## src/rtl/if_pkg.sv

```systemverilog
// Shared definitions for the instruction-fetch stage: FSM state encoding
// and the fixed instruction/address constants used by the fetch logic.
package if_pkg;

  // Fetch FSM states.
  //   SKIP : one post-reset cycle that bumps the PC off its reset sentinel
  //   REQ  : request outstanding to instruction memory, waiting for grant
  //   WAIT : granted, waiting for the single response
  //   HOLD : instruction word held for decode
  //   DROP : a redirect orphaned the in-flight fetch; swallow its response
  typedef enum logic [2:0] {
    ST_SKIP = 3'd0,
    ST_REQ  = 3'd1,
    ST_WAIT = 3'd2,
    ST_HOLD = 3'd3,
    ST_DROP = 3'd4
  } fetch_state_e;

  // addi x0, x0, 0 -- substituted for a fetch that must not reach memory.
  localparam logic [31:0] NOP_INST = 32'h0000_0013;

  // Value the PC register holds out of reset; one pc+4 step lands on 0.
  localparam logic [31:0] PC_RESET_SENTINEL = 32'hFFFF_FFFC;

endpackage

```

## src/rtl/if_fetch.sv

```systemverilog
// Instruction-fetch stage sitting directly after the PC register.
// Issues one request per PC over a grant/response handshake, holds the
// returned word for decode and drives the PC register's load enable so the
// PC only advances on hand-off or redirect.
// Optional build macro: IF_FETCH_ALIGN_CHK_EN -- misaligned PCs are not
// sent to memory; a NOP is presented instead with fetch_misalign raised.
module if_fetch
  import if_pkg::*;
#(
  parameter int XLEN       = 32,
  parameter bit RESET_SKIP = 1'b1
) (
  input  logic            clk,
  input  logic            rst,
  input  logic [XLEN-1:0] pc,
  output logic            pc_write,
  input  logic            redirect,
  output logic            imem_req,
  output logic [XLEN-1:0] imem_addr,
  input  logic            imem_gnt,
  input  logic            imem_rvalid,
  input  logic [XLEN-1:0] imem_rdata,
  output logic            inst_valid,
  output logic [XLEN-1:0] inst,
  output logic [XLEN-1:0] inst_pc,
`ifdef IF_FETCH_ALIGN_CHK_EN
  output logic            fetch_misalign,
`endif
  input  logic            inst_ready
);

  localparam fetch_state_e RESET_STATE = RESET_SKIP ? ST_SKIP : ST_REQ;

  fetch_state_e    state_q, state_d;
  logic [XLEN-1:0] inst_q, inst_d;
  logic [XLEN-1:0] inst_pc_q, inst_pc_d;
  logic            inst_valid_q, inst_valid_d;
`ifdef IF_FETCH_ALIGN_CHK_EN
  logic            misalign_q, misalign_d;
`endif

  logic            req_raw;
  logic            pc_write_raw;

  // Next-state, capture and handshake decode for the fetch FSM.
  always_comb begin
    // NOTE: every signal written here gets a default first; a path that
    // leaves one unassigned would infer a latch.
    state_d      = state_q;
    inst_d       = inst_q;
    inst_pc_d    = inst_pc_q;
    inst_valid_d = inst_valid_q;
`ifdef IF_FETCH_ALIGN_CHK_EN
    misalign_d   = misalign_q;
`endif
    req_raw      = 1'b0;
    pc_write_raw = 1'b0;

    unique case (state_q)
      ST_SKIP: begin
        pc_write_raw = 1'b1;
        state_d      = ST_REQ;
      end

      ST_REQ: begin
`ifdef IF_FETCH_ALIGN_CHK_EN
        if (pc[1:0] != 2'b00) begin
          // Never hand a misaligned address to memory; fake a NOP instead.
          if (redirect) begin
            pc_write_raw = 1'b1;
          end else begin
            inst_d       = XLEN'(NOP_INST);
            inst_pc_d    = pc;
            inst_valid_d = 1'b1;
            misalign_d   = 1'b1;
            state_d      = ST_HOLD;
          end
        end else begin
`endif
          req_raw = 1'b1;
          if (redirect) begin
            // A grant in the same cycle is already committed at memory,
            // so its response must be swallowed in DROP.
            pc_write_raw = 1'b1;
            if (imem_gnt) state_d = ST_DROP;
          end else if (imem_gnt) begin
            inst_pc_d = pc;
            state_d   = ST_WAIT;
          end
`ifdef IF_FETCH_ALIGN_CHK_EN
        end
`endif
      end

      ST_WAIT: begin
        if (imem_rvalid && !redirect) begin
          inst_d       = imem_rdata;
          inst_valid_d = 1'b1;
`ifdef IF_FETCH_ALIGN_CHK_EN
          misalign_d   = 1'b0;
`endif
          state_d      = ST_HOLD;
        end else if (imem_rvalid && redirect) begin
          // Response arrives with the redirect: nothing left in flight.
          pc_write_raw = 1'b1;
          state_d      = ST_REQ;
        end else if (redirect) begin
          pc_write_raw = 1'b1;
          state_d      = ST_DROP;
        end
      end

      ST_HOLD: begin
        // Redirect wins over a decode accept; either way the PC moves on.
        if (redirect || inst_ready) begin
          pc_write_raw = 1'b1;
          inst_valid_d = 1'b0;
          state_d      = ST_REQ;
        end
      end

      ST_DROP: begin
        if (redirect)    pc_write_raw = 1'b1;
        if (imem_rvalid) state_d      = ST_REQ;
      end

      default: begin
        state_d = RESET_STATE;
      end
    endcase
  end

  // State and capture registers; reset returns to the post-reset state.
  always_ff @(posedge clk or posedge rst) begin
    // NOTE: sequential state uses non-blocking assignments so every flop
    // samples the pre-edge values regardless of statement order.
    if (rst) begin
      state_q      <= RESET_STATE;
      inst_q       <= '0;
      inst_pc_q    <= '0;
      inst_valid_q <= 1'b0;
`ifdef IF_FETCH_ALIGN_CHK_EN
      misalign_q   <= 1'b0;
`endif
    end else begin
      state_q      <= state_d;
      inst_q       <= inst_d;
      inst_pc_q    <= inst_pc_d;
      inst_valid_q <= inst_valid_d;
`ifdef IF_FETCH_ALIGN_CHK_EN
      misalign_q   <= misalign_d;
`endif
    end
  end

  // The reset state may itself decode to a request or PC load, so both
  // strobes are masked while rst is held.
  assign imem_req   = req_raw & ~rst;
  assign pc_write   = pc_write_raw & ~rst;
  assign imem_addr  = pc;
  assign inst_valid = inst_valid_q;
  assign inst       = inst_q;
  assign inst_pc    = inst_pc_q;
`ifdef IF_FETCH_ALIGN_CHK_EN
  assign fetch_misalign = misalign_q & inst_valid_q;
`endif

endmodule

```

## config.mk

```make
export PLATFORM = ihp-sg13g2
export DESIGN_NAME = if_fetch
export DESIGN_NICKNAME = d
export VERILOG_FILES = /design/src/rtl/if_pkg.sv /design/src/rtl/if_fetch.sv
export SDC_FILE = /design/constraint.sdc
export NUM_CORES = 1
export LEC_CHECK = 0
export ABC_CLOCK_PERIOD_IN_PS = 2650
export BUFFER_PORTS_ARGS = -buffer_cell sg13g2_buf_2
export CORE_ASPECT_RATIO = 1.5
export CORE_MARGIN = 20
export CORE_UTILIZATION = 50
export DETAILED_ROUTE_END_ITERATION = 12
export PLACE_DENSITY = 0.86
export SLEW_MARGIN = 15
export SYNTH_ARGS = -nofsm -noshare
export SYNTH_HDL_FRONTEND = slang
export SYNTH_SLANG_ARGS = --single-unit
```

## constraint.sdc

```tcl
create_clock -name clk -period 2.65 [get_ports clk]
set_clock_uncertainty 0.2 [all_clocks]
set_input_delay 0.265 -clock clk [delete_from_list [all_inputs] [get_ports clk]]
set_output_delay 0.265 -clock clk [all_outputs]
set_load 0.05 [all_outputs]
```

==> results of run 1 <==
## cells by family after synthesis
group / count (synthesis)
and+or+nand+nor: 20
AOI/OAI and AO/OA: 7
buffers and inverters: 45
DFF: 68
muxes: 64
## state kept, by name (all words and copies together) (netlist names)
register / cells
state_q: 3
inst_valid: 1
inst: 32
inst_pc: 32
## worst min-delay path by stage
| stage | cells after the start | slack, ns | end |
|---|---|---|---|
| 3_5_place_dp | 1 | 0.11 | inst_pc[6]$_DFFE_PP0P_ |
| 3_3_place_gp | 1 | 0.1 | inst_valid$_DFFE_PP0P_ |
| 2_1_floorplan | 2 | 0.12 | state_q[1]$_DFFE_PP0P_ |
| 4_1_cts | 4 | 0.08 | inst_pc[6]$_DFFE_PP0P_ |
| 6_report | 4 | 0.08 | inst_pc[6]$_DFFE_PP0P_ |
| 5_1_grt | 4 | 0.09 | inst_pc[6]$_DFFE_PP0P_ |
## worst max-delay path, cell delays in order
cell	delay, ns
dlygate4sd3_1	0.36
buf_2	0.12
nor4_2	0.31
buf_1	0.26
buf_1	0.26
mux2_1	0.23
## cells in the mapped netlist
master,count,area [um2]
dfrbpq_1,68,3330
mux2_1,61,1110
buf_1,32,232
buf_8,9,212
nor3_1,4,36.3
inv_1,3,16.3
mux2_2,3,59.9
o21ai_1,3,27.2
a21o_1,2,25.4
and3_1,2,25.4
nor2_1,2,14.5
nor2b_1,2,18.1
nor4_2,2,43.5
a21oi_1,1,9.07
a22oi_1,1,10.8
and4_1,1,14.5
buf_16,1,45.4
nand2_1,1,7.26
nand2_2,1,10.9
nand2b_1,1,9.07
nand2b_2,1,14.5
nand3b_1,1,12.7
nand4_1,1,10.9
or2_1,1,9.07
## per-layer routing
metal	GRT usage, %	routed length [um]
Metal5	0	0
Metal2	29.3	9290
Metal4	0.424	333
Metal3	12.1	5160
## per-stage QoR
step,worst slack [ns],std cells,instance area (um2)
finish,0.845,450,8070
global route,0.730,450,8070
CTS,0.871,450,8070
detailed placement,0.885,353,6510
global placement,0.962,353,6510
floorplan,0.789,204,5300
## repair_timing
item,CTS,global route
endpoints found under the setup margin,0,0
setup buffers,0,0
hold buffers,68,0
hold endpoints to repair,67,0
## area by class of cell
cell class                      instances  area share, %
Sequential cell                        68           41.3
Timing Repair Buffer                  259           34.7
Multi-Input combinational cell         91           18.2
Clock buffer                           17           4.85
Clock inverter                         12          0.809
Inverter                                3          0.202
## layout by cell type, fill, tap and decap left out
cell type      instances
nand2b_1               1
or2_1                  1
a21oi_1                1
and4_1                 1
nor4_2                 2
mux2_2                 3
nor2_1                 2
nand2b_2               1
a22oi_1                1
buf_1                 22
nor3_1                 4
and3_1                 2
nor2b_1                2
buf_8                 16
inv_1                 15
dlygate4sd3_1         68
nand2_2                1
nand2_1                1
buf_2                169
o21ai_1                3
a21o_1                 2
nand3b_1               1
buf_4                  1
nand4_1                1
mux2_1                61
dfrbpq_1              68
## power by group
group          switching, mW  internal, mW
sequential             0.157          1.99
combinational           1.08         0.589
clock                  0.286         0.467
total                   1.52          3.05
==> metrics.yaml, run 1 <==
routing:
  drc: 0
  drt_iter0_drc: 132
  postRouteAntennaNets: 0
  via_per_inst: 5.40
  detail_route.first_pass.iterations: 4
  wl_per_cell_um: 32.9
  vias: 2428
  wirelength_um: 14800
layout:
  n_antenna_cell: 0
  postLayoutCoreUtil_pct: 79.9
  nNetsFinal: 510
  nFillCells: 354
  ff_latch_area_um2: 3330
  syn_to_final_growth_pct: 52.2
  drive_gt1_share_pct: 42.9
  multi_input_area_um2: 1470
setup_path:
  crit_type: "input port to flop"
  crit_start: "redirect"
  timing.rr.start: "state_q[0]$_DFFE_PP0P_"
  ff2ff_setup_slack_ns: 0.87
  crit_path_start_kind: "input port"
  cp.required_ns: 2.65
  cp_max_fo: 8
  crit_end: "inst_pc[25]$_DFFE_PP0P_"
  crit_arrival_ns: 1.81
  r2r_end: "inst_pc[25]$_DFFE_PP0P_"
  end_kind: "flop"
  rr_worst_depth: 6
floorplan:
  initial_core_util_pct: 52.5
  core_um2: 10100
  io_pins: 169
  chipWidth_um: 124
  rows: 32
  tap_cells: 0
  die_h_um: 166
  die_area_um2: 20600
logic_synthesis:
  ys_ff_latch: 68
  synthSimpleGateAreaFrac_pct: 4.28
  ys_warn_count: 1
  syn_area_um2: 5300
  syn_area_per_cell_um2: 26.0
  synth_xor_area_share_pct: 0
  synth_nets: 274
  ys_seq_area_share_pct: 62.8
  synth_compound_area_share_pct: 1.37
  muxShareOfSynthArea_pct: 22.0
  syn_inst: 204
  synth_comb_area_leader: "multiplexers"
  ys_types: 24
grt:
  grt_overflow: 0
  antenna_found_initial: 0
  first_global_vias: 2534
  grt_use_total_pct: 9.90
  grt_pass1_wl_um: 21300
  grt_max_degree: 17
timing:
  slew_headroom_pct: 84.2
  max_freq_mhz: 554
  drv_slew: 0
  setup_viol: 0
  fin_crit_sh_pct: 68.1
  hold_violations: 0
  worst_slew_pin_slew_ns: 0.395
  finalHoldWorstSlack_ns: 0.0846
  fin_crit_ns: 1.80
  rsz0062_at_grt: "no"
  finalSetupTns_ns: 0
  drv_fanout: 1
power:
  pwr_density_cell_nw_per_um2: 567
  p_total_mw: 4.57
  p_leak_nw: 214
  irDropWorstVdd_mv: 3.95
clock_network:
  clockBufferDepth: 2
  cts_tree: "done"
  cts.sinks: 68
  root_buffer: "buf_4"
  clock_latency_ns: 0.33
  cts_made_buffers: 17
  clk_pin_slew_worst_paths_ns: 0.03
  cts-htree-levels: 4
  cts_resized: 0
outcome:
  violations: "fanout limit"
  status: "finished with violations"
placed_design:
  place.gp.congestion: 0.561
  portBuffers: 168
  dp_hpwl_um: 10200
worst_hold_path:
  worstHoldPathType: "input port to flop"
  worstHoldStart: "imem_gnt"
flow_run:
  drv_cap: 0
(Power assumes the default switching activity.)
==> run 2: changes to the inputs <==
ABC_CLOCK_PERIOD_IN_PS = 1750   (was 2650)
CORE_UTILIZATION = 46   (was 50)
PLACE_DENSITY = 0.8   (was 0.86)
clock period = 1.75 ns   (was 2.65 ns; I/O delays follow)
==> run 2 against run 1 <==
  * The run still ends with fanout limit unresolved
  * Largest cell class unchanged
  * Count of clock-buffer cells in the layout is the same
  * Combinational power grew 51%
  * Worst hold slack lost 0.050 ns
==> metrics.yaml, run 2 (synthesis gave the netlist of run 1 again) <==
power:
  p_total_mw: 6.93  # +51%
  power.share.clock_pct: 16.6  # about the same
  irDropWorstVdd_mv: 6.00  # +52%
  p_switching_mw: 2.29  # +50%
  pwr_density_cell_nw_per_um2: 850  # +50%
  swShare_pct: 33.0  # -0.29 points
  p_leak_nw: 283  # +32%
  pwr-share-seq_pct: 46.9  # about the same
  p_int_mw: 4.64  # +52%
  combPwrFrac_pct: 36.5  # about the same
grt:
  grt_overflow: 0  # unchanged
  grt_max_degree: 17  # unchanged
  grt_use_total_pct: 8.93  # -0.97 points
  antenna_found_initial: 0  # unchanged
  first_global_vias: 2417  # -4.6%
  grt_pass1_wl_um: 20100  # -6.0%
timing:
  postLayoutSetupSlackWorst_ns: 0.181  # -0.664 ns
  fin_crit_sh_pct: 89.6
  slew_headroom_pct: 86.6  # +2.3 points
  finalSetupTns_ns: 0  # unchanged
  fin_crit_ns: 1.57
  hold_violations: 0  # unchanged
  finalHoldWorstSlack_ns: 0.0347  # -0.0499 ns
  setup_viol: 0  # unchanged
  rsz0062_at_grt: "no"
  drv_fanout: 1  # unchanged
  worst_slew_pin_slew_ns: 0.337  # -0.0579 ns
  max_freq_mhz: 637
  drv_slew: 0  # unchanged
placed_design:
  detailedPlace.worstSlack_ns: 0.323  # -0.562 ns
  place.gp.congestion: 0.546  # -2.7%
  portBuffers: 168  # unchanged
  dp_hpwl_um: 10100  # -1.1%
routing:
  drt_iter0_drc: 103  # -22%
  drc: 0  # unchanged
  detail_route.first_pass.iterations: 4  # unchanged
  wl_per_cell_um: 31.4  # -4.4%
  postRouteAntennaNets: 0  # unchanged
  vias: 2396  # -1.3%
  via_per_inst: 5.25  # -2.6%
  wirelength_um: 14300  # -3.1%
clock_network:
  clockBufferDepth: 2  # unchanged
  cts.sinks: 68  # unchanged
  root_buffer: "buf_4"
  clock_latency_ns: 0.33  # about the same
  clk_pin_slew_worst_paths_ns: 0.03  # about the same
  cts-htree-levels: 4  # unchanged
  cts_tree: "done"
  cts_made_buffers: 17  # unchanged
layout:
  layout_common_cells: "buf_2 (170), dlygate4sd3_1 (71), dfrbpq_1 (68), mux2_1 (61), buf_1 (24)"
  postLayoutCoreUtil_pct: 72.6  # -7.3 points
  nNetsFinal: 516  # +1.2%
  n_antenna_cell: 0  # unchanged
  drive_gt1_share_pct: 42.8  # -0.13 points
  syn_to_final_growth_pct: 53.6
  final_common_cell: "buf_2"
floorplan:
  tap_cells: 0  # unchanged
  core_um2: 11200  # +11%
  chipWidth_um: 128  # +2.9%
  initial_core_util_pct: 47.2  # -5.3 points
  die_h_um: 172  # +3.2%
  die_area_um2: 21900  # +6.2%
  rows: 34  # +6.3%
  io_pins: 169  # unchanged
setup_path:
  end_kind: "flop"
  cp_max_fo: 8  # unchanged
  crit_arrival_ns: 1.58  # -0.23 ns
  crit_path_start_kind: "input port"
  crit_type: "input port to flop"
  cp.required_ns: 1.76  # -0.89 ns
outcome:
  status: "finished with violations"
  violations: "fanout limit"
worst_hold_path:
  worstHoldPathType: "input port to flop"
flow_run:
  drv_cap: 0  # unchanged
## run 2: changes by cell type in the layout (fill, tap and decap cells not counted)
cell and change:
buf_1 +2, dlygate4sd3_1 +3, inv_2 +1, buf_2 +1, inv_1 -1
## run 2: critical path, stage by stage
cell	delay, ns
dlygate4sd3_1	0.36
buf_2	0.12
nor4_2	0.31
mux2_1	0.23
dlygate4sd3_1	0.38
## run 2: metal layers
metal	GRT usage (%)	up-vias	wire length (um)
Metal2	28.0	1127	9590
Metal1	-	1231	-
Metal3	10.0	38	4560
Metal5	0	-	0
Metal4	0.0434	0	179
## run 2: path summary, 6_finish.rpt
path | to | start | slack (ns) | depth (start not counted)
max reg2reg | inst[28]$_DFFE_PP0P_ | state_q[1]$_DFFE_PP0P_ | 0.21 | 4
max | inst[28]$_DFFE_PP0P_ | redirect | 0.18 | 5
max in group asynchronous | inst[7]$_DFFE_PP0P_ | rst | 0.56 | 5
min | inst_valid$_DFFE_PP0P_ | inst_ready | 0.03 | 4
min in group asynchronous | inst[16]$_DFFE_PP0P_ | rst | 0.29 | 3
min reg2reg | inst_valid$_DFFE_PP0P_ | inst_valid$_DFFE_PP0P_ | 0.11 | 1
## run 2: through the flow
| stage | area (um2) | std cells |
|---|---|---|
| 4_1_cts | 8150 | 456 |
| 3_5_place_dp | 6530 | 356 |
| 6_report | 8150 | 456 |
| 5_1_grt | 8150 | 456 |
| 2_1_floorplan | 5310 | 204 |
| 3_3_place_gp | 6530 | 356 |
## run 2: power by group through the flow
stage / combinational (mW) / sequential [mW] / clock [mW]
6_report: 2.53 / 3.25 / 1.15
3_3_place_gp: 2.37 / 3.25 / 0
4_1_cts: 2.52 / 3.25 / 1.16
5_1_grt: 2.62 / 3.30 / 1.23
3_5_place_dp: 2.39 / 3.26 / 0
2_1_floorplan: 0.699 / 4.27 / 0
## run 2: what timing repair did
item                      in CTS  in global routing
hold endpoints to repair      69                  0
hold buffers                  71                  0
resized for setup              0                  0
setup buffers                  0                  0
## run 2: layout make-up
cell class                      instances  area [um2]
Multi-Input combinational cell         91        1470
Timing Repair Buffer                  265        2880
Clock buffer                           17         392
Clock inverter                         12        65.3
Sequential cell                        68        3330
Inverter                                3        18.1
Fill cell                             435        3080
==> run 3: changes to the inputs <==
CAP_MARGIN = 20   (was not set)
CELL_PAD_IN_SITES_DETAIL_PLACEMENT = 1   (was not set)
CELL_PAD_IN_SITES_GLOBAL_PLACEMENT = 1   (was not set)
CORE_UTILIZATION = 37   (was 46)
PLACE_DENSITY = 0.81   (was 0.8)
==> run 3 against run 2 <==
  * The flow still finishes with violations (fanout limit)
  * Sequential share of layout area decreased by 1.8 points
  * Maximum frequency up 5.0%
  * Register-to-register slack improved by 0.10 ns
  * Global-route usage down 0.32 points
  * Final cell count decreased by 0.44%
  * Combinational power barely moved
  * Cell area up 4.5%
  * Sequential power about the same
  * Utilization shrank 12 points
==> metrics.yaml, run 3 (synthesis gave the netlist of run 1 again) <==
outcome:
  status: "finished with violations"
  violations: "fanout limit"
routing:
  route.metal4.wl_um: 254  # +42%
  metal2_length_um: 9710  # +1.3%
  postRouteAntennaNets: 0  # unchanged
  drt_iter0_drc: 108  # +4.9%
  wl_per_cell_um: 35.0  # +11%
  wl_metal3_um: 5910  # +29%
  vias: 2426  # +1.3%
  wirelength_um: 15900  # +11%
  detail_route.first_pass.iterations: 4  # unchanged
  drc: 0  # unchanged
  via_per_inst: 5.34  # +1.7%
timing:
  fin_crit_sh_pct: 85.4  # -4.3 points
  drv_slew: 0  # unchanged
  rsz0062_at_grt: "no"
  setup_viol: 0  # unchanged
  worst_slew_pin_slew_ns: 0.300  # -0.0367 ns
  finalSetupTns_ns: 0  # unchanged
  drv_fanout: 1  # unchanged
  fin_crit_ns: 1.49  # -0.0750 ns
  max_freq_mhz: 669  # +5.0%
  postLayoutSetupSlackWorst_ns: 0.256  # +0.0750 ns
  slew_headroom_pct: 88.0  # +1.5 points
  hold_violations: 0  # unchanged
setup_path:
  cp_cell_sequence: "buf_1 > and3_1 > nor3_1 > nor3_1 > buf_2"
  cp.required_ns: 1.37  # -0.39 ns
  crit_arrival_ns: 1.12  # -0.46 ns
  timing.rr.start: "state_q[2]$_DFFE_PP0P_"
  crit_start: "state_q[0]$_DFFE_PP0P_"
  ff2ff_setup_slack_ns: 0.31  # +0.10 ns
  crit_path_max_incr_delay_ns: 0.24  # -0.14 ns
  end_kind: "output port"
  cp_max_fo: 5  # -3
  crit_end: "pc_write"
  rr_worst_depth: 5  # +1
  crit_path_start_kind: "flop"
  crit_type: "flop to output port"
  crit_slowest_cell: "dfrbpq_1"
  r2r_end: "inst_pc[22]$_DFFE_PP0P_"
  path_common_cell: "nor3_1"
placed_design:
  detailedPlace.worstSlack_ns: 0.303  # -0.0197 ns
  portBuffers: 168  # unchanged
  dp_hpwl_um: 10900  # +7.9%
  place.gp.congestion: 0.631  # +16%
power:
  p_leak_nw: 390  # +38%
  pwr_density_cell_nw_per_um2: 911  # +7.2%
  irDropWorstVdd_mv: 6.50  # +8.4%
grt:
  grt_max_degree: 17  # unchanged
  grt_pass1_wl_um: 22900  # +14%
  grt_use_total_pct: 8.60  # -0.32 points
  grt_overflow: 0  # unchanged
  antenna_found_initial: 0  # unchanged
  first_global_vias: 2649  # +9.6%
clock_network:
  clockBufferDepth: 2  # unchanged
  cts_made_buffers: 17  # unchanged
  cts_resized: 0  # unchanged
  clk_pin_slew_worst_paths_ns: 0.03  # about the same
  cts_setup_buffers: 0  # unchanged
  cts.sinks: 68  # unchanged
  clock_latency_ns: 0.29  # -0.04 ns
  hold_buffers: 69  # -2.8%
  cts_tree: "done"
  cts-htree-levels: 4  # unchanged
  root_buffer: "buf_8"
floorplan:
  core_um2: 14000  # +25%
  initial_core_util_pct: 37.9  # -9.3 points
  io_pins: 169  # unchanged
  rows: 38  # +12%
  die_h_um: 187  # +8.8%
  die_area_um2: 25700  # +17%
  chipWidth_um: 138  # +7.9%
  tap_cells: 0  # unchanged
layout:
  syn_to_final_growth_pct: 60.6
  nNetsFinal: 514  # -0.39%
  n_antenna_cell: 0  # unchanged
  layout_common_cells: "buf_2 (172), dlygate4sd3_1 (69), dfrbpq_1 (68), mux2_1 (61), buf_1 (19)"
  drive_gt1_share_pct: 44.1  # +1.3 points
  final_common_cell: "buf_2"
flow_run:
  drv_cap: 0  # unchanged
worst_hold_path:
  worstHoldPathType: "input port to flop"
## run 3: cell types whose count changed in the layout (fill, tap and decap cells not counted)
cell           previous run  this run
buf_2                   170       172
buf_1                    24        19
buf_8                    16         3
dlygate4sd3_1            71        69
buf_16                    0        16
## run 3: worst min-delay path by stage
stage | to | cells after the start | slack (ns) | startpoint
6_report | inst_valid$_DFFE_PP0P_ | 4 | 0.07 | inst_ready
5_1_grt | inst_valid$_DFFE_PP0P_ | 4 | 0.07 | inst_ready
3_3_place_gp | inst_valid$_DFFE_PP0P_ | 1 | 0.1 | inst_valid$_DFFE_PP0P_
2_1_floorplan | state_q[1]$_DFFE_PP0P_ | 2 | 0.10 | redirect
4_1_cts | inst_valid$_DFFE_PP0P_ | 4 | 0.06 | inst_ready
3_5_place_dp | inst[6]$_DFFE_PP0P_ | 1 | 0.11 | inst[6]$_DFFE_PP0P_
## run 3: report_power, final
group          internal [mW]  switching, mW
sequential              3.02          0.241
combinational          0.899           1.64
clock                   1.39          0.571
## run 3: cell type report
class	count	area [um2]
Clock buffer	17	749
Clock inverter	12	65.3
Fill cell	819	5480
Inverter	3	18.1
Multi-Input combinational cell	91	1470
Sequential cell	68	3330
Timing Repair Buffer	263	2890
## run 3: worst max-delay path, delay by kind of cell, from the launching register on
kind	cells	cell delay [ns]
DFF	1	0.24
and+or+nand+nor	3	0.28
buffers and inverters	2	0.31
## run 3: through the flow
step	hold WS (ns)	utilization (%)	power, mW	cells	area (um2)
detailed placement	0.109	47.0	5.70	356	6580
CTS	0.0607	60.9	7.78	454	8520
global route	0.0720	60.9	8.01	454	8520
floorplan	0.102	-	4.96	204	5310
global placement	0.0996	47.0	5.63	356	6580
finish	0.0685	60.9	7.76	454	8520
## run 3: routing by layer
layer   vias to the layer above  track usage (%)  share of wire, %
Metal2                     1163             25.1                61
Metal1                     1227                -                 -
Metal4                        0            0.263               1.6
Metal3                       36             11.1                37
Metal5                        -                0                 0
